[src/rtl/envelope_follower.sv]
// Amplitude envelope detector: rectify, attack/release one-pole smoothing,
// and a hysteretic, hold-extended note gate derived from the envelope.
module envelope_follower #(
   parameter int DATA_WIDTH     = 32,
   parameter int ENVELOPE_WIDTH = 32,
   parameter int RATE_WIDTH     = 16
) (
   input  logic                         clk,
   input  logic                         rst,
   input  logic signed [DATA_WIDTH-1:0] audio_in,
   input  logic                         data_in_valid,
   input  logic [4:0]                   attack_shift,
   input  logic [4:0]                   release_shift,
   input  logic [ENVELOPE_WIDTH-1:0]    threshold_on,
   input  logic [ENVELOPE_WIDTH-1:0]    threshold_off,
   input  logic [RATE_WIDTH-1:0]        hold_samples,
   output logic [ENVELOPE_WIDTH-1:0]    envelope_out,
   output logic                         envelope_valid,
   output logic                         note_on,
   output logic                         note_on_pulse
);
   localparam int LEVEL_SHIFT = ENVELOPE_WIDTH - DATA_WIDTH + 1;

   typedef enum logic [1:0] {ST_IDLE, ST_ON, ST_HOLD} gate_state_t;

   // stage 1: rectified level plus the configuration captured with it
   logic                      s1_valid_reg;
   logic [ENVELOPE_WIDTH-1:0] level_reg;
   logic [4:0]                attack_reg;
   logic [4:0]                release_reg;
   logic [ENVELOPE_WIDTH-1:0] on1_reg;
   logic [ENVELOPE_WIDTH-1:0] off1_reg;
   logic [RATE_WIDTH-1:0]     hold1_reg;

   // stage 2: envelope plus gate configuration travelling with it
   logic                      env_valid_reg;
   logic [ENVELOPE_WIDTH-1:0] env_reg;
   logic [ENVELOPE_WIDTH-1:0] on2_reg;
   logic [ENVELOPE_WIDTH-1:0] off_eff2_reg;
   logic [RATE_WIDTH-1:0]     hold2_reg;

   // stage 3: gate
   gate_state_t           state_reg, state_next;
   logic [RATE_WIDTH-1:0] cnt_reg, cnt_next;
   logic                  note_on_reg, note_on_next;
   logic                  pulse_reg, pulse_next;

   logic [DATA_WIDTH-1:0]     mag;
   logic [ENVELOPE_WIDTH-1:0] level_next;
   logic signed [ENVELOPE_WIDTH:0] diff;
   logic signed [ENVELOPE_WIDTH:0] step;
   logic signed [ENVELOPE_WIDTH:0] sum;
   logic [ENVELOPE_WIDTH-1:0] env_next;

   // the most negative sample has no positive counterpart, so it saturates
   always_comb begin
      mag = audio_in;
      if (audio_in[DATA_WIDTH-1]) begin
         if (audio_in == {1'b1, {(DATA_WIDTH-1){1'b0}}})
            mag = {1'b0, {(DATA_WIDTH-1){1'b1}}};
         else
            mag = DATA_WIDTH'(-audio_in);
      end
      level_next = {mag[DATA_WIDTH-2:0], {LEVEL_SHIFT{1'b0}}};
   end

   always_ff @(posedge clk) begin
      if (rst) begin
         s1_valid_reg <= 1'b0;
         level_reg    <= '0;
         attack_reg   <= '0;
         release_reg  <= '0;
         on1_reg      <= '0;
         off1_reg     <= '0;
         hold1_reg    <= '0;
      end else begin
         s1_valid_reg <= data_in_valid;
         if (data_in_valid) begin
            level_reg   <= level_next;
            attack_reg  <= attack_shift;
            release_reg <= release_shift;
            on1_reg     <= threshold_on;
            off1_reg    <= threshold_off;
            hold1_reg   <= hold_samples;
         end
      end
   end

   // |step| <= |diff| keeps env between its old value and level, so no clamp
   always_comb begin
      diff = $signed({1'b0, level_reg}) - $signed({1'b0, env_reg});
      if (diff > 0)
         step = diff >>> attack_reg;
      else
         step = diff >>> release_reg;
      if (diff != 0 && step == 0)
         step = diff[ENVELOPE_WIDTH] ? {(ENVELOPE_WIDTH+1){1'b1}} : (ENVELOPE_WIDTH+1)'(1);
      sum      = $signed({1'b0, env_reg}) + step;
      env_next = sum[ENVELOPE_WIDTH-1:0];
   end

   always_ff @(posedge clk) begin
      if (rst) begin
         env_valid_reg <= 1'b0;
         env_reg       <= '0;
         on2_reg       <= '0;
         off_eff2_reg  <= '0;
         hold2_reg     <= '0;
      end else begin
         env_valid_reg <= s1_valid_reg;
         if (s1_valid_reg) begin
            env_reg      <= env_next;
            on2_reg      <= on1_reg;
            off_eff2_reg <= (off1_reg < on1_reg) ? off1_reg : on1_reg;
            hold2_reg    <= hold1_reg;
         end
      end
   end

   always_comb begin
      state_next = state_reg;
      cnt_next   = cnt_reg;
      pulse_next = 1'b0;
      if (env_valid_reg) begin
         case (state_reg)
            ST_IDLE: begin
               if (env_reg >= on2_reg) begin
                  state_next = ST_ON;
                  pulse_next = 1'b1;
               end
            end
            ST_ON: begin
               if (env_reg < off_eff2_reg) begin
                  if (hold2_reg == '0) begin
                     state_next = ST_IDLE;
                  end else begin
                     state_next = ST_HOLD;
                     cnt_next   = hold2_reg - RATE_WIDTH'(1);
                  end
               end
            end
            ST_HOLD: begin
               if (env_reg >= on2_reg)
                  state_next = ST_ON;
               else if (cnt_reg == '0)
                  state_next = ST_IDLE;
               else
                  cnt_next = cnt_reg - RATE_WIDTH'(1);
            end
            default: state_next = ST_IDLE;
         endcase
      end
      note_on_next = (state_next != ST_IDLE);
   end

   always_ff @(posedge clk) begin
      if (rst) begin
         state_reg   <= ST_IDLE;
         cnt_reg     <= '0;
         note_on_reg <= 1'b0;
         pulse_reg   <= 1'b0;
      end else begin
         state_reg   <= state_next;
         cnt_reg     <= cnt_next;
         note_on_reg <= note_on_next;
         pulse_reg   <= pulse_next;
      end
   end

   assign envelope_out   = env_reg;
   assign envelope_valid = env_valid_reg;
   assign note_on        = note_on_reg;
   assign note_on_pulse  = pulse_reg;

endmodule

[config.mk]
export PLATFORM = ihp-sg13g2
export DESIGN_NAME = envelope_follower
export DESIGN_NICKNAME = d
export VERILOG_FILES = /design/src/rtl/envelope_follower.sv
export SDC_FILE = /design/constraint.sdc
export NUM_CORES = 1
export LEC_CHECK = 0
export ABC_AREA = 1
export BUFFER_PORTS_ARGS = -buffer_cell sg13g2_buf_2
export CORE_MARGIN = 20
export CORE_UTILIZATION = 40
export CTS_BUF_LIST = sg13g2_buf_4
export CTS_CLUSTER_DIAMETER = 150
export DETAILED_ROUTE_END_ITERATION = 8
export SETUP_SLACK_MARGIN = 0.4
export SYNTH_ARGS = -nofsm -noshare
export SYNTH_HDL_FRONTEND = slang
export SYNTH_SLANG_ARGS = --single-unit
[constraint.sdc]
create_clock -name clk -period 12.2 [get_ports clk]
set_input_delay 1.22 -clock clk [delete_from_list [all_inputs] [get_ports clk]]
set_output_delay 1.22 -clock clk [all_outputs]
set_load 0.005 [all_outputs]
[ihp-sg13g2_excerpts/config.mk]
# Excerpt of ihp-sg13g2/config.mk
# The design's config.mk overrides what is set with ?=.
export DONT_USE_CELLS += \
sg13g2_lgcp_1 \
sg13g2_sighold \
sg13g2_slgcp_1 \
sg13g2_dfrbp_2
export MIN_ROUTING_LAYER    ?= Metal2
export MAX_ROUTING_LAYER    ?= Metal5
[ihp-sg13g2_excerpts/tech.lef]
# Excerpt of ihp-sg13g2/lef/sg13g2_tech.lef
LAYER Metal1
  TYPE ROUTING ;
  DIRECTION HORIZONTAL ;
  PITCH 0.42 ;
  WIDTH 0.16 ;
END Metal1
LAYER Metal2
  TYPE ROUTING ;
  DIRECTION VERTICAL ;
  PITCH 0.48 ;
  WIDTH 0.20 ;
END Metal2
LAYER Metal3
  TYPE ROUTING ;
  DIRECTION HORIZONTAL ;
  PITCH 0.42 ;
  WIDTH 0.20 ;
END Metal3
LAYER Metal4
  TYPE ROUTING ;
  DIRECTION VERTICAL ;
  PITCH 0.48 ;
  WIDTH 0.20 ;
END Metal4
LAYER Metal5
  TYPE ROUTING ;
  DIRECTION HORIZONTAL ;
  PITCH 0.42 ;
  WIDTH 0.20 ;
END Metal5
# Excerpt of ihp-sg13g2/lef/sg13g2_stdcell.lef
SITE CoreSite
  CLASS CORE ;
  SIZE 0.48 BY 3.78 ;
END CoreSite
[ihp-sg13g2_excerpts/setRC.tcl]
# Excerpt of ihp-sg13g2/setRC.tcl
# Resistance in kohm and capacitance in pF, per um of wire. Final timing uses extracted values instead.
set_layer_rc -layer Metal2 -resistance 2.53519E-03 -capacitance 1.69121E-04
set_layer_rc -layer Metal3 -resistance 1.54329E-03 -capacitance 1.82832E-04
set_layer_rc -layer Metal4 -resistance 6.31424E-04 -capacitance 1.66454E-04
set_layer_rc -layer Metal5 -resistance 6.84051E-04 -capacitance 8.57431E-05
set_wire_rc -signal -resistance 2.07259E-03 -capacitance 1.73072E-04
set_wire_rc -clock -resistance 2.48603E-03 -capacitance 1.44812E-04
[ihp-sg13g2_excerpts/cells.lib]
/* An excerpt, not the whole library; the values are those that the flow read. Cells: for some kinds
   of gate, the type with the most instances after synthesis of run 1. Some cells of the worst setup
   path after synthesis of run 1 are included. Delay tables are given for some arcs of that path,
   cut to the rows and columns near its slews and loads. The other tables are samples, cut to their
   first index points. Other cells, attributes and tables are omitted. */
/* ihp-sg13g2/lib/sg13g2_stdcell_typ_1p20V_25C.lib */
library (sg13g2_stdcell_typ_1p20V_25C) {
  delay_model : table_lookup;
  capacitive_load_unit (1,pf);
  leakage_power_unit : "1pW";
  time_unit : "1ns";
  voltage_unit : "1V";
  nom_temperature : 25;
  nom_voltage : 1.2;
  operating_conditions (sg13g2_stdcell_typ_1p20V_25C) {
    process : 1;
    temperature : 25;
    voltage : 1.2;
  }
  power_lut_template (POWER_7x7ds1) {
    variable_1 : input_transition_time;
    variable_2 : total_output_net_capacitance;
  }
  lu_table_template (TIMING_DELAY_7x7ds1) {
    variable_1 : input_net_transition;
    variable_2 : total_output_net_capacitance;
  }
  cell (sg13g2_a21oi_1) {
    area : 9.072;
    cell_leakage_power : 114.477;
    pin (Y) {
      direction : "output";
      function : "!((A1*A2)+B1)";
      internal_power () {
        related_pin : "B1";
        rise_power (POWER_7x7ds1) {
          index_1 ("0.0186, 0.0966");
          index_2 ("0.001, 0.0234, 0.039");
          values ( \
            "0.00220478, 0.00264468, 0.0026041", \
            "0.00214634, 0.00240001, 0.00244723" \
          );
        }
      }
    }
    pin (A1) {
      direction : "input";
      capacitance : 0.00301392;
    }
    pin (A2) {
      direction : "input";
      capacitance : 0.00304949;
    }
    pin (B1) {
      direction : "input";
      capacitance : 0.00287829;
    }
  }
  cell (sg13g2_a21oi_2) {
    area : 14.5152;
    pin (Y) {
      direction : "output";
      function : "!((A1*A2)+B1)";
      timing () {
        related_pin : "A1";
        timing_sense : negative_unate;
        timing_type : combinational;
        cell_fall (TIMING_DELAY_7x7ds1) {
          index_1 ("0.0186, 0.0966, 0.174");
          index_2 ("0.001, 0.0468");
          values ( \
            "0.0360945, 0.133629", \
            "0.0637239, 0.17566", \
            "0.0806653, 0.212489" \
          );
        }
      }
    }
    pin (A1) {
      direction : "input";
      capacitance : 0.00581304;
    }
    pin (A2) {
      direction : "input";
      capacitance : 0.00608028;
    }
    pin (B1) {
      direction : "input";
      capacitance : 0.00564011;
    }
  }
  cell (sg13g2_buf_16) {
    area : 45.36;
    pin (X) {
      direction : "output";
      function : "A";
      timing () {
        related_pin : "A";
        timing_sense : positive_unate;
        timing_type : combinational;
        cell_fall (TIMING_DELAY_7x7ds1) {
          index_1 ("0.0186, 0.0966");
          index_2 ("0.001, 0.3744");
          values ( \
            "0.0631229, 0.12956", \
            "0.100157, 0.167888" \
          );
        }
      }
    }
    pin (A) {
      direction : "input";
      capacitance : 0.0170499;
    }
  }
  cell (sg13g2_dfrbpq_1) {
    area : 48.9888;
    pin (Q) {
      direction : "output";
      function : "IQ";
      timing () {
        related_pin : "CLK";
        timing_sense : non_unate;
        timing_type : rising_edge;
        cell_fall (TIMING_DELAY_7x7ds1) {
          index_1 ("0.0186, 0.0966");
          index_2 ("0.001, 0.0234");
          values ( \
            "0.154285, 0.209118", \
            "0.191894, 0.246853" \
          );
        }
      }
    }
    pin (CLK) {
      direction : "input";
      capacitance : 0.00276968;
    }
    pin (D) {
      direction : "input";
      capacitance : 0.00141962;
    }
    pin (RESET_B) {
      direction : "input";
      capacitance : 0.00508666;
    }
    ff (IQ,IQN) {
      clear : "RESET_B'";
      clocked_on : "CLK";
      next_state : "D";
    }
  }
  cell (sg13g2_inv_1) {
    area : 5.4432;
    cell_leakage_power : 63.0032;
    pin (Y) {
      direction : "output";
      function : "!(A)";
    }
    pin (A) {
      direction : "input";
      capacitance : 0.00286745;
    }
  }
  cell (sg13g2_nand2_1) {
    area : 7.2576;
    cell_leakage_power : 81.2456;
    pin (Y) {
      direction : "output";
      function : "!(A*B)";
    }
    pin (A) {
      direction : "input";
      capacitance : 0.00288593;
    }
    pin (B) {
      direction : "input";
      capacitance : 0.00297812;
    }
  }
  cell (sg13g2_nand2_2) {
    area : 10.8864;
    pin (Y) {
      direction : "output";
      function : "!(A*B)";
      timing () {
        related_pin : "A";
        timing_sense : negative_unate;
        timing_type : combinational;
        cell_rise (TIMING_DELAY_7x7ds1) {
          index_1 ("0.0186, 0.0966");
          index_2 ("0.001, 0.0468, 0.078");
          values ( \
            "0.0204448, 0.0866931, 0.130066", \
            "0.0389719, 0.129352, 0.17423" \
          );
        }
        cell_fall (TIMING_DELAY_7x7ds1) {
          index_1 ("0.0186, 0.0966");
          index_2 ("0.001, 0.0468");
          values ( \
            "0.027759, 0.128487", \
            "0.0486642, 0.169885" \
          );
        }
      }
    }
    pin (A) {
      direction : "input";
      capacitance : 0.00559162;
    }
    pin (B) {
      direction : "input";
      capacitance : 0.00571313;
    }
  }
  cell (sg13g2_nor2_2) {
    area : 10.8864;
    pin (Y) {
      direction : "output";
      function : "!(A+B)";
      timing () {
        related_pin : "A";
        timing_sense : negative_unate;
        timing_type : combinational;
        cell_rise (TIMING_DELAY_7x7ds1) {
          index_1 ("0.0186, 0.0966, 0.174");
          index_2 ("0.001, 0.0234");
          values ( \
            "0.0393946, 0.106203", \
            "0.0627281, 0.136898", \
            "0.0745904, 0.16073" \
          );
        }
      }
    }
    pin (A) {
      direction : "input";
      capacitance : 0.00580332;
    }
    pin (B) {
      direction : "input";
      capacitance : 0.00560432;
    }
  }
  cell (sg13g2_o21ai_1) {
    area : 9.072;
    cell_leakage_power : 126.64;
    pin (Y) {
      direction : "output";
      function : "!((A1+A2)*B1)";
    }
    pin (A1) {
      direction : "input";
      capacitance : 0.00337155;
    }
    pin (A2) {
      direction : "input";
      capacitance : 0.0033406;
    }
    pin (B1) {
      direction : "input";
      capacitance : 0.00320963;
    }
  }
}
## Word level (Yosys, flattened, before mapping)

Index checks and enable logic that the tools add are counted.

- Register bits after elaboration: 255
- Bits of input ports: 125
- Logic and storage cells: 65

- Add/sub/neg operators: 5
- Order comparisons: 4
- Eq/ne operators: 7
- Shift operators: 2
- Muxes and demuxes: 19
- Bitwise operators: 2
- Reductions and logical operators: 10

Operator list:

| kind | count |
|---|---|
| $mux W32 | 3 |
| $sshr A33 B5 Y33 | 2 |
| $lt A32 B32 Y1 | 2 |
| $mux W16 | 4 |
| $mux W31 | 2 |
| $gt A33 B1 Y1 const B | 1 |
| $logic_not A33 Y1 | 1 |
| $mux W33 | 1 |
| $reduce_bool A33 Y1 | 1 |
| $sub A32 B32 Y33 | 1 |
| $add A32 B32 Y32 | 1 |
| $eq A32 B32 Y1 const B | 1 |
| $ge A32 B32 Y1 | 1 |
| $logic_not A16 Y1 | 2 |
| $pmux W16 S2 | 1 |
| $sub A16 B1 Y16 const B | 2 |
| $neg A31 Y31 | 1 |
| $mux W2 | 6 |
| $ne A2 B2 Y1 const B | 4 |
| $pmux W2 S3 | 1 |
| $reduce_and A6 Y1 | 1 |
| $reduce_bool A2 Y1 | 2 |
| $reduce_or A3 Y1 | 1 |
| $eq A2 B1 Y1 const B | 1 |
| other kinds (5) | 6 |

## Depth between registers and ports, before layout

Gate-level depths: netlist of run 1.

- Depth after elaboration: 7
- Mapped depth: 80
- Gate-level depth less buffers: 78

## Least setup slack after synthesis of run 1

Ideal clock, no wire load.

- Path kind: register to register
- Start point: reg env_reg[1], in the netlist envelope_out[1]
- End point: reg env_reg[30], in the netlist envelope_out[30]
- Library setup time: 125 ps
- Data arrival time: 4802 ps
- Setup slack: 7273 ps
- Stages on the path, launching flop included: 78
- Clock period less this slack: 4927 ps
- Cell sequence: dfrbpq_1 > buf_16 > nor2_2 > a21oi_2 > nand2_2 > nand3_1 > nand2_2 > nand2_2 > nand2_2 > nand3_1 > nand2_2 > nand3_1 > nand2_2 > nand2_2 > nand2_2 > nand3_1 > nand2_2 > nand3_1 > (+42 left out) > nand2_2 > nand3_1 > nand2_2 > nand3_1 > nand2_2 > nand2_2 > nand2_2 > nand2_2 > nand2_2 > nand2_2 > nand2_2 > nand2_2 > nand2_2 > nand2_2 > nand2_1 > nand2_2 > nand2_2 > a21oi_2

- Longest elaborated chain between the ends: 7
- Elaborated cells on any way between the ends: 11
- Classes of those cells: 2 x add/sub; 1 x order compare; 2 x shift; 3 x mux; 3 x reduce/logical

RTL lines:

| element | RTL line | source |
|---|---|---|
| from (decl) | 37 | `logic [ENVELOPE_WIDTH-1:0] env_reg;` |
| from (signal assigned) | 112 | `env_reg <= env_next;` |
| $sub A32 B32 Y33 | 91 | `diff = $signed({1'b0, level_reg}) - $signed({1'b0, env_reg});` |
| $gt A33 B1 Y1 (tied with other cells) | 92 | `if (diff > 0)` |
| $mux W33 | 92 |  |
| $logic_not A33 Y1 | 96 | `if (diff != 0 && step == 0)` |
| $logic_and A1 B1 Y1 | 96 |  |
| $mux W32 | 96 |  |
| $add A32 B32 Y32 * | 98 | `sum = $signed({1'b0, env_reg}) + step;` |

Mark *: on every way between the ends. The rest lies on a longest branch, timed or not.
A chain may end at the register's enable or synchronous reset.

## Final worst setup path of run 1

Ends and elaborated chain as after synthesis.

## Cells and area after synthesis of run 1, for the excerpt's cell types

Instances and area:

| library cell | count | area of all instances (um2) |
|---|---|---|
| nand2_1 | 383 | 2779.7 |
| inv_1 | 338 | 1839.8 |
| a21oi_1 | 313 | 2839.5 |
| o21ai_1 | 271 | 2458.5 |
| dfrbpq_1 | 255 | 12492.1 |
| nand2_2 | 138 | 1502.3 |
| nor2_2 | 17 | 185.1 |
| buf_16 | 5 | 226.8 |
| a21oi_2 | 4 | 58.1 |
| types not in the excerpt (26) | 1001 | 9677.7 |
| total | 2725 | 34059.6 |

## Slew, load and delay along the worst setup path after synthesis of run 1

Ideal clock, no wire load.

- Path kind: register to register
- Clock arrival at the launching flip-flop: 0.0000 ns

Arcs:

| library cell | pins | edges | slew at the input (ns) | fanout | load (pF) | cell delay (ns) |
|---|---|---|---|---|---|---|
| dfrbpq_1 | CLK->Q | rise->fall | 0.0000 | 2 | 0.0218 | 0.1961 |
| buf_16 | A->X | fall->fall | 0.0740 | 6 | 0.0257 | 0.0939 |
| nor2_2 | A->Y | fall->rise | 0.0227 | 2 | 0.0088 | 0.0640 |
| a21oi_2 | B1->Y | rise->fall | 0.0546 | 2 | 0.0106 | 0.0428 |
| nand2_2 | A->Y | fall->rise | 0.0519 | 2 | 0.0058 | 0.0364 |
| nand3_1 | A->Y | rise->fall | 0.0292 | 2 | 0.0083 | 0.0926 |
| nand2_2 | A->Y | fall->rise | 0.0938 | 2 | 0.0108 | 0.0574 |
| nand2_2 | A->Y | rise->fall | 0.0460 | 1 | 0.0055 | 0.0457 |
| nand2_2 | A->Y | fall->rise | 0.0392 | 2 | 0.0058 | 0.0330 |
| nand3_1 | A->Y | rise->fall | 0.0342 | 1 | 0.0055 | 0.0769 |
| nand2_2 | A->Y | fall->rise | 0.0788 | 2 | 0.0058 | 0.0437 |
| nand3_1 | A->Y | rise->fall | 0.0340 | 1 | 0.0055 | 0.0768 |
| (+54 left out) | n/a | n/a | n/a | n/a | n/a | n/a |
| nand2_2 | A->Y | fall->rise | 0.0350 | 2 | 0.0109 | 0.0398 |
| nand2_2 | A->Y | rise->fall | 0.0427 | 1 | 0.0055 | 0.0447 |
| nand2_2 | A->Y | fall->rise | 0.0350 | 3 | 0.0165 | 0.0484 |
| nand2_2 | A->Y | rise->fall | 0.0540 | 1 | 0.0055 | 0.0481 |
| nand2_2 | A->Y | fall->rise | 0.0355 | 2 | 0.0108 | 0.0398 |
| nand2_2 | A->Y | rise->fall | 0.0441 | 1 | 0.0055 | 0.0452 |
| nand2_2 | A->Y | fall->rise | 0.0337 | 2 | 0.0108 | 0.0392 |
| nand2_2 | A->Y | rise->fall | 0.0432 | 2 | 0.0057 | 0.0453 |
| nand2_1 | A->Y | fall->rise | 0.0341 | 1 | 0.0057 | 0.0412 |
| nand2_2 | A->Y | rise->fall | 0.0491 | 1 | 0.0055 | 0.0466 |
| nand2_2 | A->Y | fall->rise | 0.0372 | 1 | 0.0058 | 0.0324 |
| a21oi_2 | A1->Y | rise->fall | 0.0367 | 1 | 0.0014 | 0.0434 |

- Data arrival time: 4.8016 ns
- Required time: 12.0747 ns
- Setup slack: 7.2731 ns

==> results.md, run 1 <==
- Worst Path Max Fanout: 8
- Htree depth: 3
- Yosys cell types: 35
- Ports: 160
- Setup-failing EPs final: 0
- Yosys warns: 1
- Final hold vios: 0
- Yosys top cell area share: 36.68%
- Initial antenna violation count: 0
- Leading cell types in the layout, fill and taps excluded: 383 x nand2_1, 339 x inv_1, 313 x a21oi_1, 271 x o21ai_1
- WHS Endpoint: cnt_reg[2]$_SDFFE_PP0P_
- CORE AREA: 83,700 sq um
- CTS Root Cell: buf_4
- Crit path kind: register to register
- Initial Utilization: 40.69%
- Nets: 3,324
- Vias in the first global route: 18,570
- Mapped Avg Cell Area: 12.50 sq um
- Slew headroom: 84.00%
- Pre-CTS WS: 5.805 ns
- Startpoint type of the worst setup path: register
- Pleak: 2989 nW
- Status: finished, final reports clean
- Crit path DAT: 6.82 ns
- Reg2Reg Depth: 79
- Global-route wire length before repair: 119,300 um
- Final ANT Viol Nets: 0
- Tcrit/Tclk final: 53.42%
- Slew @ Worst Pin: 0.4011 ns
- Setup slack after layout: 5.682 ns
- Cell taking the most area after synthesis: dfrbpq_1
- Cell seen most often among critical-path stages: nand2_2
- Post-DP HPWL: 65,210 um
- Vias per inst: 5.739
- Via count: 18,350
- Clock Path Buffers: 3
- Slowest stage delay, CP: 0.26 ns
- Pins Over Slew Limit: 0
- R2R Path Start: envelope_out[1]$_SDFFE_PP0P_
- Clk Latency, worst-skew pair: 0.44 ns
- Clk slew on worst S/H paths: 0.06 ns
- Metal4 wire length: 2433 um
- Worst r2r dst: envelope_out[30]$_SDFFE_PP0P_
- DRC: 0
- Share of cells above drive strength 1: 11.69%
- RSZ-0062 raised after global routing: no
- CTS tree: built
- Gpl congestion: 0.5200
- CP required: 12.50 ns
- Maximum clock rate: 0.1534 GHz
- HP Start: cnt_reg[2]$_SDFFE_PP0P_
- Overflow left after global routing: 0
- Clock skew: 0.04553 ns
- Row cnt: 76
- Syn Inst Count: 2,725
- Setup TNS: 0 ns
- Largest net degree at the start of global routing: 9
- PD cells: 68.72 nW/um^2
- Die height: 331.8 um
- CTS sink cnt: 255
- Tapcell count: 0
- DR WL/cell: 24.14 um
- Drt initial violations: 909
- Final critical-path required period: 6.518 ns
- Num CTS Buffers: 41
- Post_cts resized: 0
- Pins over their fanout limit: 0
- Input/output buffers: 159
- Setup Buffers After CTS: 0
- #FFs+latches synth: 255
- Synth-to-Final Area Change: 10.21%
- Top cells by area, synth: dfrbpq_1 37%, a21oi_1 8.3%, nand2_1 8.2%
- Die width: 331.8 um
- Worst hold-check path type: register to register
- Diodes inserted: 0
- # Max-Cap Violations: 0
- Hold path depth: 2
- Peak supply drop: 1.994 mV
- CTS Hold Bufs: 0
- Internal reg-to-reg setup slack: 5.68 ns
- Register area share after synthesis: 36.68%
- Final wirelength: 77,200 um
- DIE AREA: 110,100 sq um
- Endpoint class of the critical path: register
- Post-synthesis cell area: 34,060 sq um
- Drt first pass iters: 5
- Metal3 wire len: 36,970 um
- Routed Metal2 length: 37,790 um
- Most common cell after layout, fill and taps aside: nand2_1
- Gr usage total: 8.965%
- Critical-path top delay cell: dfrbpq_1
-- cells in the mapped netlist --
cell	n
nand3_1	229
buf_1	127
inv_4	3
nand4_1	18
nor3_1	21
nor2b_2	3
or2_1	1
nor4_1	11
nand2_1	383
buf_8	15
a22oi_1	57
and2_1	11
a21oi_2	4
o21ai_1	271
nand2b_2	1
nor2_2	17
xnor2_1	65
nand3b_1	10
and3_1	3
a21o_1	4
dfrbpq_1	255
nand2b_1	51
nor2b_1	34
xor2_1	27
buf_16	5
tiehi	1
buf_2	13
buf_4	11
inv_1	338
a221oi_1	44
a21oi_1	313
nand2_2	138
inv_8	1
nor2_1	233
inv_2	7
-- how the worst max path moves through the flow --
stage,slack [ns],endpoint,cells after the start,from
after detailed placement,5.80,envelope_out[30]$_SDFFE_PP0P_,79,envelope_out[1]$_SDFFE_PP0P_
after floorplan,7.27,envelope_out[30]$_SDFFE_PP0P_,77,envelope_out[1]$_SDFFE_PP0P_
final,5.68,envelope_out[30]$_SDFFE_PP0P_,79,envelope_out[1]$_SDFFE_PP0P_
after CTS,5.77,envelope_out[30]$_SDFFE_PP0P_,79,envelope_out[1]$_SDFFE_PP0P_
after global placement,6.02,envelope_out[31]$_SDFFE_PP0P_,76,envelope_out[1]$_SDFFE_PP0P_
after global routing,4.92,envelope_out[31]$_SDFFE_PP0P_,78,envelope_out[1]$_SDFFE_PP0P_
-- worst max-delay path, delay by kind of cell (launching register included) --
family / cells / cell delay [ns]
AO/OA/AOI/OAI: 2 / 0.10
buffers and inverters: 6 / 1.16
AND/OR/NAND/NOR: 71 / 4.89
flip-flops: 1 / 0.26
-- layout make-up --
class,count,area [sq um]
clock buffer,41,595.1
clock inverter,1,5.443
fill,5363,46160
inverter,349,1941
multi-input combinational,1949,17840
sequential,255,12490
tie,255,1851
timing repair buffer,348,2814
-- routing by layer --
metal	track usage, %	share of wire [%]	up-vias
Metal1	-	-	9824
Metal2	20.49	49	8142
Metal3	15.67	48	388
Metal4	0.1303	3.2	0
Metal5	0	0	-
-- report_power, final --
group	total [mW]	switching (mW)	internal (mW)
Clock	0.319	0.191	0.125
Sequential	1.24	0.0439	1.20
Combinational	1.02	0.660	0.357
-- metrics by stage --
stage / utilization (%) / cells / total power [mW] / hold slack (ns) / cell area, sq um
after global placement: 44.13 / 3156 / 2.246 / 0.2947 / 36940
after CTS: 44.85 / 3198 / 2.578 / 0.3179 / 37540
after global routing: 44.85 / 3198 / 2.744 / 0.3307 / 37540
after detailed placement: 44.13 / 3156 / 2.266 / 0.3009 / 36940
final: 44.85 / 3198 / 2.580 / 0.3146 / 37540
after floorplan: - / 2979 / 2.051 / 0.2743 / 35910
-- cells by family after synthesis --
kind of cell    count (synthesis)  share of synthesized area (%)
flops                         255                          36.68
other cells                     1                        0.02131
xor+xnor                       92                          3.921
compound gates                693                          19.57
simple gates                 1164                          28.89
buf+inv                       520                          10.93
No activity file was read; power rests on OpenSTA's default activity.
==> inputs of run 2 (changes only) <==
Clock period 12.2 ns to 6.2 ns, I/O delays scaled along.
==> run 2 against run 1 <==
Compared with the run above:
- sequential power is 97% higher
- via count grew 4.6%
- count of clock-buffer cells in the layout unchanged
- largest power group unchanged
- critical path type unchanged
- die area is the same
- wire length increased by 3.7%
- power is 110% higher
- critical endpoint is now envelope_out[5]$_SDFFE_PP0P_
==> results.md, run 2 (same netlist as run 1, synthesis figures left out) <==
- Status: finished, final reports clean
- Highest metal used: Metal5
- Slowest stage delay, CP: 0.32 ns (+0.06 ns)
- Input/output buffers: 159 (unchanged)
- CP bufs+invs: 21 (+15)
- Initial antenna violation count: 0 (unchanged)
- Clk Latency, worst-skew pair: 0.45 ns (about the same)
- CORE AREA: 83,700 sq um (unchanged)
- WHS Endpoint: cnt_reg[2]$_SDFFE_PP0P_
- RSZ-0062 raised after global routing: yes
- DR WL/cell: 23.98 um (-0.66%)
- Gpl congestion: 0.5233 (+0.63%)
- Maximum clock rate: 0.1749 GHz (+14%)
- R2R Path Start: envelope_out[6]$_SDFFE_PP0P_
- Leading cell types in the layout, fill and taps excluded: 339 x inv_1, 338 x nand2_1, 309 x a21oi_1, 291 x buf_1, 271 x o21ai_1
- Pins Over Slew Limit: 0 (unchanged)
- Drt first pass iters: 5 (unchanged)
- Internal reg-to-reg setup slack: 0.48 ns (-5.20 ns)
- Overflow left after global routing: 0 (unchanged)
- Clk pwr share: 11.7% (-0.7 points)
- CTS sink cnt: 255 (unchanged)
- DIE AREA: 110,100 sq um (unchanged)
- Most common cell after layout, fill and taps aside: inv_1
- Critical-path top delay cell: dfrbpq_1
- Worst r2r dst: envelope_out[5]$_SDFFE_PP0P_
- Final Non-Filler Cells: 3,339 (+4.4%)
- Setup TNS: 0 ns (unchanged)
- Worst Path Max Fanout: 8 (unchanged)
- Die height: 331.8 um (unchanged)
- Largest net degree at the start of global routing: 9 (unchanged)
- Die width: 331.8 um (unchanged)
- Placed cells: 3,159 (+0.095%)
- Via count: 19,190 (+4.6%)
- Nets: 3,465 (+4.2%)
- Drt initial violations: 1,007 (+11%)
- Metal3 wire len: 37,930 um (+2.6%)
- # Max-Cap Violations: 0 (unchanged)
- Final wirelength: 80,070 um (+3.7%)
- PD cells: 137.4 nW/um^2 (+100%)
- Endpoint class of the critical path: register
- Fill count: 5,377 (+0.26%)
- Routed Metal2 length: 39,070 um (+3.4%)
- Worst hold-check path type: register to register
- DRC: 0 (unchanged)
- Clock Path Buffers: 3 (unchanged)
- Comb pwr share: 42.7% (+3.3 points)
- Htree depth: 3 (unchanged)
- Hold path depth: 2 (unchanged)
- Row cnt: 76 (unchanged)
- Metal4 wire length: 3038 um (+25%)
- Final ANT Viol Nets: 0 (unchanged)
- CTS tree: built
- Ports: 160 (unchanged)
- Setup slack after layout: 0.4827 ns (-5.200 ns)
- Cell seen most often among critical-path stages: nand2_2
- Clock skew: 0.03727 ns (-0.008252 ns)
- Num CTS Buffers: 41 (unchanged)
- Clk slew on worst S/H paths: 0.05 ns (about the same)
- Slew headroom: 75.31% (-8.7 points)
- Slew @ Worst Pin: 0.6190 ns (+0.2179 ns)
- Synth-to-Final Area Change: 14.58%
- P_int: 3.463 mW (+110%)
- Peak supply drop: 7.711 mV (+290%)
- CP required: 6.49 ns (-6.01 ns)
- Tapcell count: 0 (unchanged)
- Pre-CTS WS: 0.2009 ns (-5.604 ns)
- Crit path DAT: 6.01 ns (-0.81 ns)
- Setup-failing EPs final: 0 (unchanged)
- Pins over their fanout limit: 0 (unchanged)
- Pleak: 2904 nW (-2.8%)
- Worst path top cell family by delay: simple AND/OR/NAND/NOR gates
- Switch share: 35.38% (+0.68 points)
- HP Start: cnt_reg[2]$_SDFFE_PP0P_
- Global-route wire length before repair: 120,100 um (+0.62%)
- Post-DP HPWL: 65,390 um (+0.27%)
- Initial Utilization: 40.69% (unchanged)
- Tcrit/Tclk final: 92.22% (+39 points)
- Sequential power share: 45.5% (-2.7 points)
- Switch Pwr: 1.898 mW (+110%)
- Crit path kind: register to register
- Vias per inst: 5.748 (+0.16%)
- Gr usage total: 9.030% (+0.065 points)
- CTS Root Cell: buf_4
- Final hold vios: 0 (unchanged)
- Reg2Reg Depth: 67 (-15%)
- Share of cells above drive strength 1: 14.14% (+2.4 points)
- Final critical-path required period: 5.717 ns (-0.8002 ns)
- Startpoint type of the worst setup path: register
- Diodes inserted: 0 (unchanged)
- Vias in the first global route: 18,720 (+0.81%)
[run 2: what timing repair did]
action                     4_1_cts  5_1_grt
resized for setup                5      104
setup endpoints to repair       12       20
hold buffers                     0        0
setup buffers                   10      128
pin swaps                        3       62
[run 2: final cells by class]
cell class	count	area, sq um	share of cell area [%]
Sequential cell	255	12500	32.02
Clock buffer	41	595.1	1.525
Multi-Input combinational cell	1949	18060	46.28
Tie cell	255	1851	4.742
Timing Repair Buffer	489	4077	10.45
Inverter	349	1941	4.974
Clock inverter	1	5.443	0.01395
[run 2: routing by layer]
metal	up-vias	global-route usage [%]
Metal3	503	15.99
Metal5	-	0
Metal4	6	0.09579
Metal1	10120	-
Metal2	8569	20.42
[run 2: power by group through the flow]
stage	Clock [mW]	Combinational (mW)	Sequential, mW
4_1_cts	0.643	2.01	2.44
3_3_place_gp	0	1.96	2.47
5_1_grt	0.705	2.52	2.45
2_1_floorplan	0	1.61	2.42
6_report	0.630	2.29	2.44
3_5_place_dp	0	1.99	2.48
[run 2: worst max-delay path by stage]
stage                                 startpoint                             to  slack (ns)  cells past startpoint
detailed placement  envelope_out[0]$_SDFFE_PP0P_  envelope_out[28]$_SDFFE_PP0P_        0.20                     70
floorplan           envelope_out[1]$_SDFFE_PP0P_  envelope_out[30]$_SDFFE_PP0P_        1.27                     77
CTS                 envelope_out[0]$_SDFFE_PP0P_  envelope_out[28]$_SDFFE_PP0P_        0.41                     70
global route           level_reg[1]$_SDFFE_PP0P_   envelope_out[5]$_SDFFE_PP0P_       0.002                     75
global placement    envelope_out[0]$_SDFFE_PP0P_  envelope_out[30]$_SDFFE_PP0P_        0.33                     73
finish              envelope_out[6]$_SDFFE_PP0P_   envelope_out[5]$_SDFFE_PP0P_        0.48                     67
[run 2: worst register-to-register path: cells and delay by family, from the launching register on]
family / cells / stage delay [ns]
flops: 1 / 0.32
buf+inv: 21 / 1.72
simple gates: 41 / 3.01
compound gates: 4 / 0.37
xor+xnor: 1 / 0.22
[run 2: per-stage QoR]
step | hold WS (ns) | util [%] | area, sq um | power, mW
6_report | 0.3157 | 46.63 | 39030 | 5.363
5_1_grt | 0.2831 | 46.63 | 39030 | 5.676
4_1_cts | 0.3179 | 44.98 | 37650 | 5.099
3_5_place_dp | 0.3011 | 44.17 | 36970 | 4.471
3_3_place_gp | 0.2958 | 44.17 | 36970 | 4.438
2_1_floorplan | 0.2743 | - | 35910 | 4.035
==> inputs of run 3 (changes only) <==
--- a/config.mk
+++ b/config.mk
@@ -7,5 +7,5 @@
 export LEC_CHECK = 0
 export ABC_AREA = 1
-export BUFFER_PORTS_ARGS = -buffer_cell sg13g2_buf_2
+export BUFFER_PORTS_ARGS = -buffer_cell sg13g2_buf_4
 export CORE_MARGIN = 20
 export CORE_UTILIZATION = 40
==> constraint.sdc (replaced) <==
create_clock -name clk -period 6.2 [get_ports clk]
set_input_delay 1.24 -clock clk [delete_from_list [all_inputs] [get_ports clk]]
set_output_delay 1.24 -clock clk [all_outputs]
set_load 0.005 [all_outputs]
==> run 3 against run 2 <==
Compared with the run above:
- clock power is essentially flat
- first-iteration DRC count down 14%
- sequential cell count unchanged
- hold slack got worse by 0.0020 ns
- critical path type unchanged
==> results.md, run 3 (same netlist as run 1, synthesis figures left out) <==
- Status: finished, final reports clean
- Post-route cell area: 39,780 sq um (+1.9%)
- Post-DP HPWL: 64,940 um (-0.68%)
- Clock Path Buffers: 3 (unchanged)
- Overflow left after global routing: 0 (unchanged)
- DRC: 0 (unchanged)
- Final hold vios: 0 (unchanged)
- Pre-CTS WS: 0.1693 ns (-0.03158 ns)
- Setup slack after layout: 0.4437 ns (-0.03900 ns)
- Sequential power share: 45.5% (about the same)
- Pleak: 2895 nW (-0.32%)
- Initial Utilization: 40.69% (unchanged)
- Initial antenna violation count: 0 (unchanged)
- Metal3 Resource Use GR: 15.54% (-0.44 points)
- Row cnt: 76 (unchanged)
- Diodes inserted: 0 (unchanged)
- Input/output buffers: 159 (unchanged)
- CORE AREA: 83,700 sq um (unchanged)
- Final critical-path required period: 5.756 ns (+0.03900 ns)
- Critical-path top delay cell: dfrbpq_2
- Gpl congestion: 0.5154 (-1.5%)
- Vias in the first global route: 18,620 (-0.51%)
- Final wirelength: 79,260 um (-1.0%)
- Slew headroom: 80.85% (+5.5 points)
- Final ANT Viol Nets: 0 (unchanged)
- Tapcell count: 0 (unchanged)
- Maximum clock rate: 0.1737 GHz (-0.68%)
- Metal4 usage: 0.08046% (-0.015 points)
- Setup-failing EPs final: 0 (unchanged)
- Drt initial violations: 864 (-14%)
- Peak supply drop: 5.016 mV (-35%)
- CTS Root Cell: buf_4
- Pins Over Slew Limit: 0 (unchanged)
- CTS tree: built
- Clock skew: 0.04458 ns (+0.007303 ns)
- CTS sink cnt: 255 (unchanged)
- CP required: 6.51 ns (+0.02 ns)
- Switch Pwr: 1.885 mW (-0.68%)
- Setup TNS: 0 ns (unchanged)
- CTS Hold Bufs: 0 (unchanged)
- Share of cells above drive strength 1: 14.04% (-0.099 points)
- Via count: 19,240 (+0.26%)
- Largest net degree at the start of global routing: 9 (unchanged)
- Slew @ Worst Pin: 0.4801 ns (-0.1390 ns)
- DIE AREA: 110,100 sq um (unchanged)
- Gr busiest metal: Metal2
- Num CTS Buffers: 41 (unchanged)
- DR WL/cell: 23.82 um (-0.64%)
- Power Total: 5.375 mW (+0.22%)
- Crit path DAT: 6.07 ns (+0.06 ns)
- Finished Core Util: 47.53% (+0.90 points)
- Slowest stage delay, CP: 0.22 ns (-0.10 ns)
- Worst hold-check path type: register to register
- Drt first pass iters: 5 (unchanged)
- Global-route wire length before repair: 118,900 um (-0.98%)
- Startpoint type of the worst setup path: register
- Die height: 331.8 um (unchanged)
- Endpoint class of the critical path: register
- Leading cell types in the layout, fill and taps excluded: 344 x nand2_1, 337 x inv_1, 310 x a21oi_1, 282 x buf_1, 271 x o21ai_1
- GR Layer Usage Metal2: 20.60% (+0.18 points)
- RSZ-0062 raised after global routing: yes
- Gr usage total: 8.942% (-0.088 points)
- Clk pwr share: 11.7% (about the same)
- Htree depth: 3 (unchanged)
- Cell seen most often among critical-path stages: nand2_2
- Comb pwr share: 42.8% (about the same)
- Dpl cell area: 37,890 sq um (+2.5%)
- Nets: 3,453 (-0.35%)
- Pins over their fanout limit: 0 (unchanged)
- Crit path kind: register to register
- Ports: 160 (unchanged)
- Worst Path Max Fanout: 5 (-3)
- Vias per inst: 5.784 (+0.62%)
- Most common cell after layout, fill and taps aside: nand2_1
- Die width: 331.8 um (unchanged)
- # Max-Cap Violations: 0 (unchanged)
- Tcrit/Tclk final: 92.84% (+0.63 points)
- Clk slew on worst S/H paths: 0.07 ns (+0.02 ns)
- P_int: 3.488 mW (+0.71%)
- Synth-to-Final Area Change: 16.80%
- Clk Latency, worst-skew pair: 0.44 ns (about the same)
- PD cells: 135.1 nW/um^2 (-1.7%)
- Switch share: 35.06% (-0.32 points)
==> run 3: cell types whose count changed in the layout (fill, tap and decap cells not counted), moves of 6 or more <==
cell     delta
nand2_1     +6
nand2_2     -6
buf_2     -160
buf_4     +156
buf_1       -9
==> run 3: path summary, 6_finish.rpt <==
check / from / endpoint / slack, ns / cells past startpoint
setup / recovery: envelope_out[1]$_SDFFE_PP0P_ / envelope_out[28]$_SDFFE_PP0P_ / 0.44 / 72
hold / removal: off_eff2_reg[14]$_SDFFE_PP0P_ / off_eff2_reg[14]$_SDFFE_PP0P_ / 0.31 / 2
setup reg to reg: envelope_out[1]$_SDFFE_PP0P_ / envelope_out[28]$_SDFFE_PP0P_ / 0.44 / 72
hold reg to reg: off_eff2_reg[14]$_SDFFE_PP0P_ / off_eff2_reg[14]$_SDFFE_PP0P_ / 0.31 / 2
==> run 3: power groups by stage <==
stage | logic (mW) | clock network, mW | registers, mW
CTS | 2.05 | 0.643 | 2.45
global placement | 1.99 | 0 | 2.48
global route | 2.54 | 0.702 | 2.45
detailed placement | 2.02 | 0 | 2.48
finish | 2.30 | 0.629 | 2.44
floorplan | 1.61 | 0 | 2.42
==> run 3: critical path: cells and delay by family (launching register included) <==
family	cells	cell delay, ns
XOR/XNOR	2	0.22
buffers and inverters	5	0.51
AO/OA/AOI/OAI	2	0.17
flip-flops	1	0.22
AND/OR/NAND/NOR	63	4.46
==> run 3: metal layers <==
metal   routed length [um]  vias to the layer above  part of all wire (%)
Metal2               38600                     8618                    49
Metal1                   -                    10080                     -
Metal5                  50                        -                 0.063
Metal3               37430                      540                    47
Metal4                3183                        2                   4.0
==> run 3: cell type report <==
| type | instances | area, sq um |
|---|---|---|
| fill | 5226 | 43920 |
| multi-input combinational | 1949 | 18040 |
| sequential | 255 | 12500 |
| timing repair buffer | 477 | 4848 |
| inverter | 349 | 1945 |
| tie | 255 | 1851 |
| clock buffer | 41 | 595.1 |
| clock inverter | 1 | 5.443 |
==> run 3: stage by stage <==
step           std cells  hold WS (ns)
6_report            3327        0.3137
5_1_grt             3327        0.3390
4_1_cts             3220        0.3153
3_5_place_dp        3166        0.2993
2_1_floorplan       2979        0.2743
3_3_place_gp        3166        0.2940
==> run 3: timing repair <==
| action | CTS | global route |
|---|---|---|
| pin swaps | 5 | 75 |
| endpoints found under the hold margin | 0 | 0 |
| resized for setup | 10 | 88 |
| endpoints found under the setup margin | 13 | 19 |
| setup buffers | 12 | 107 |
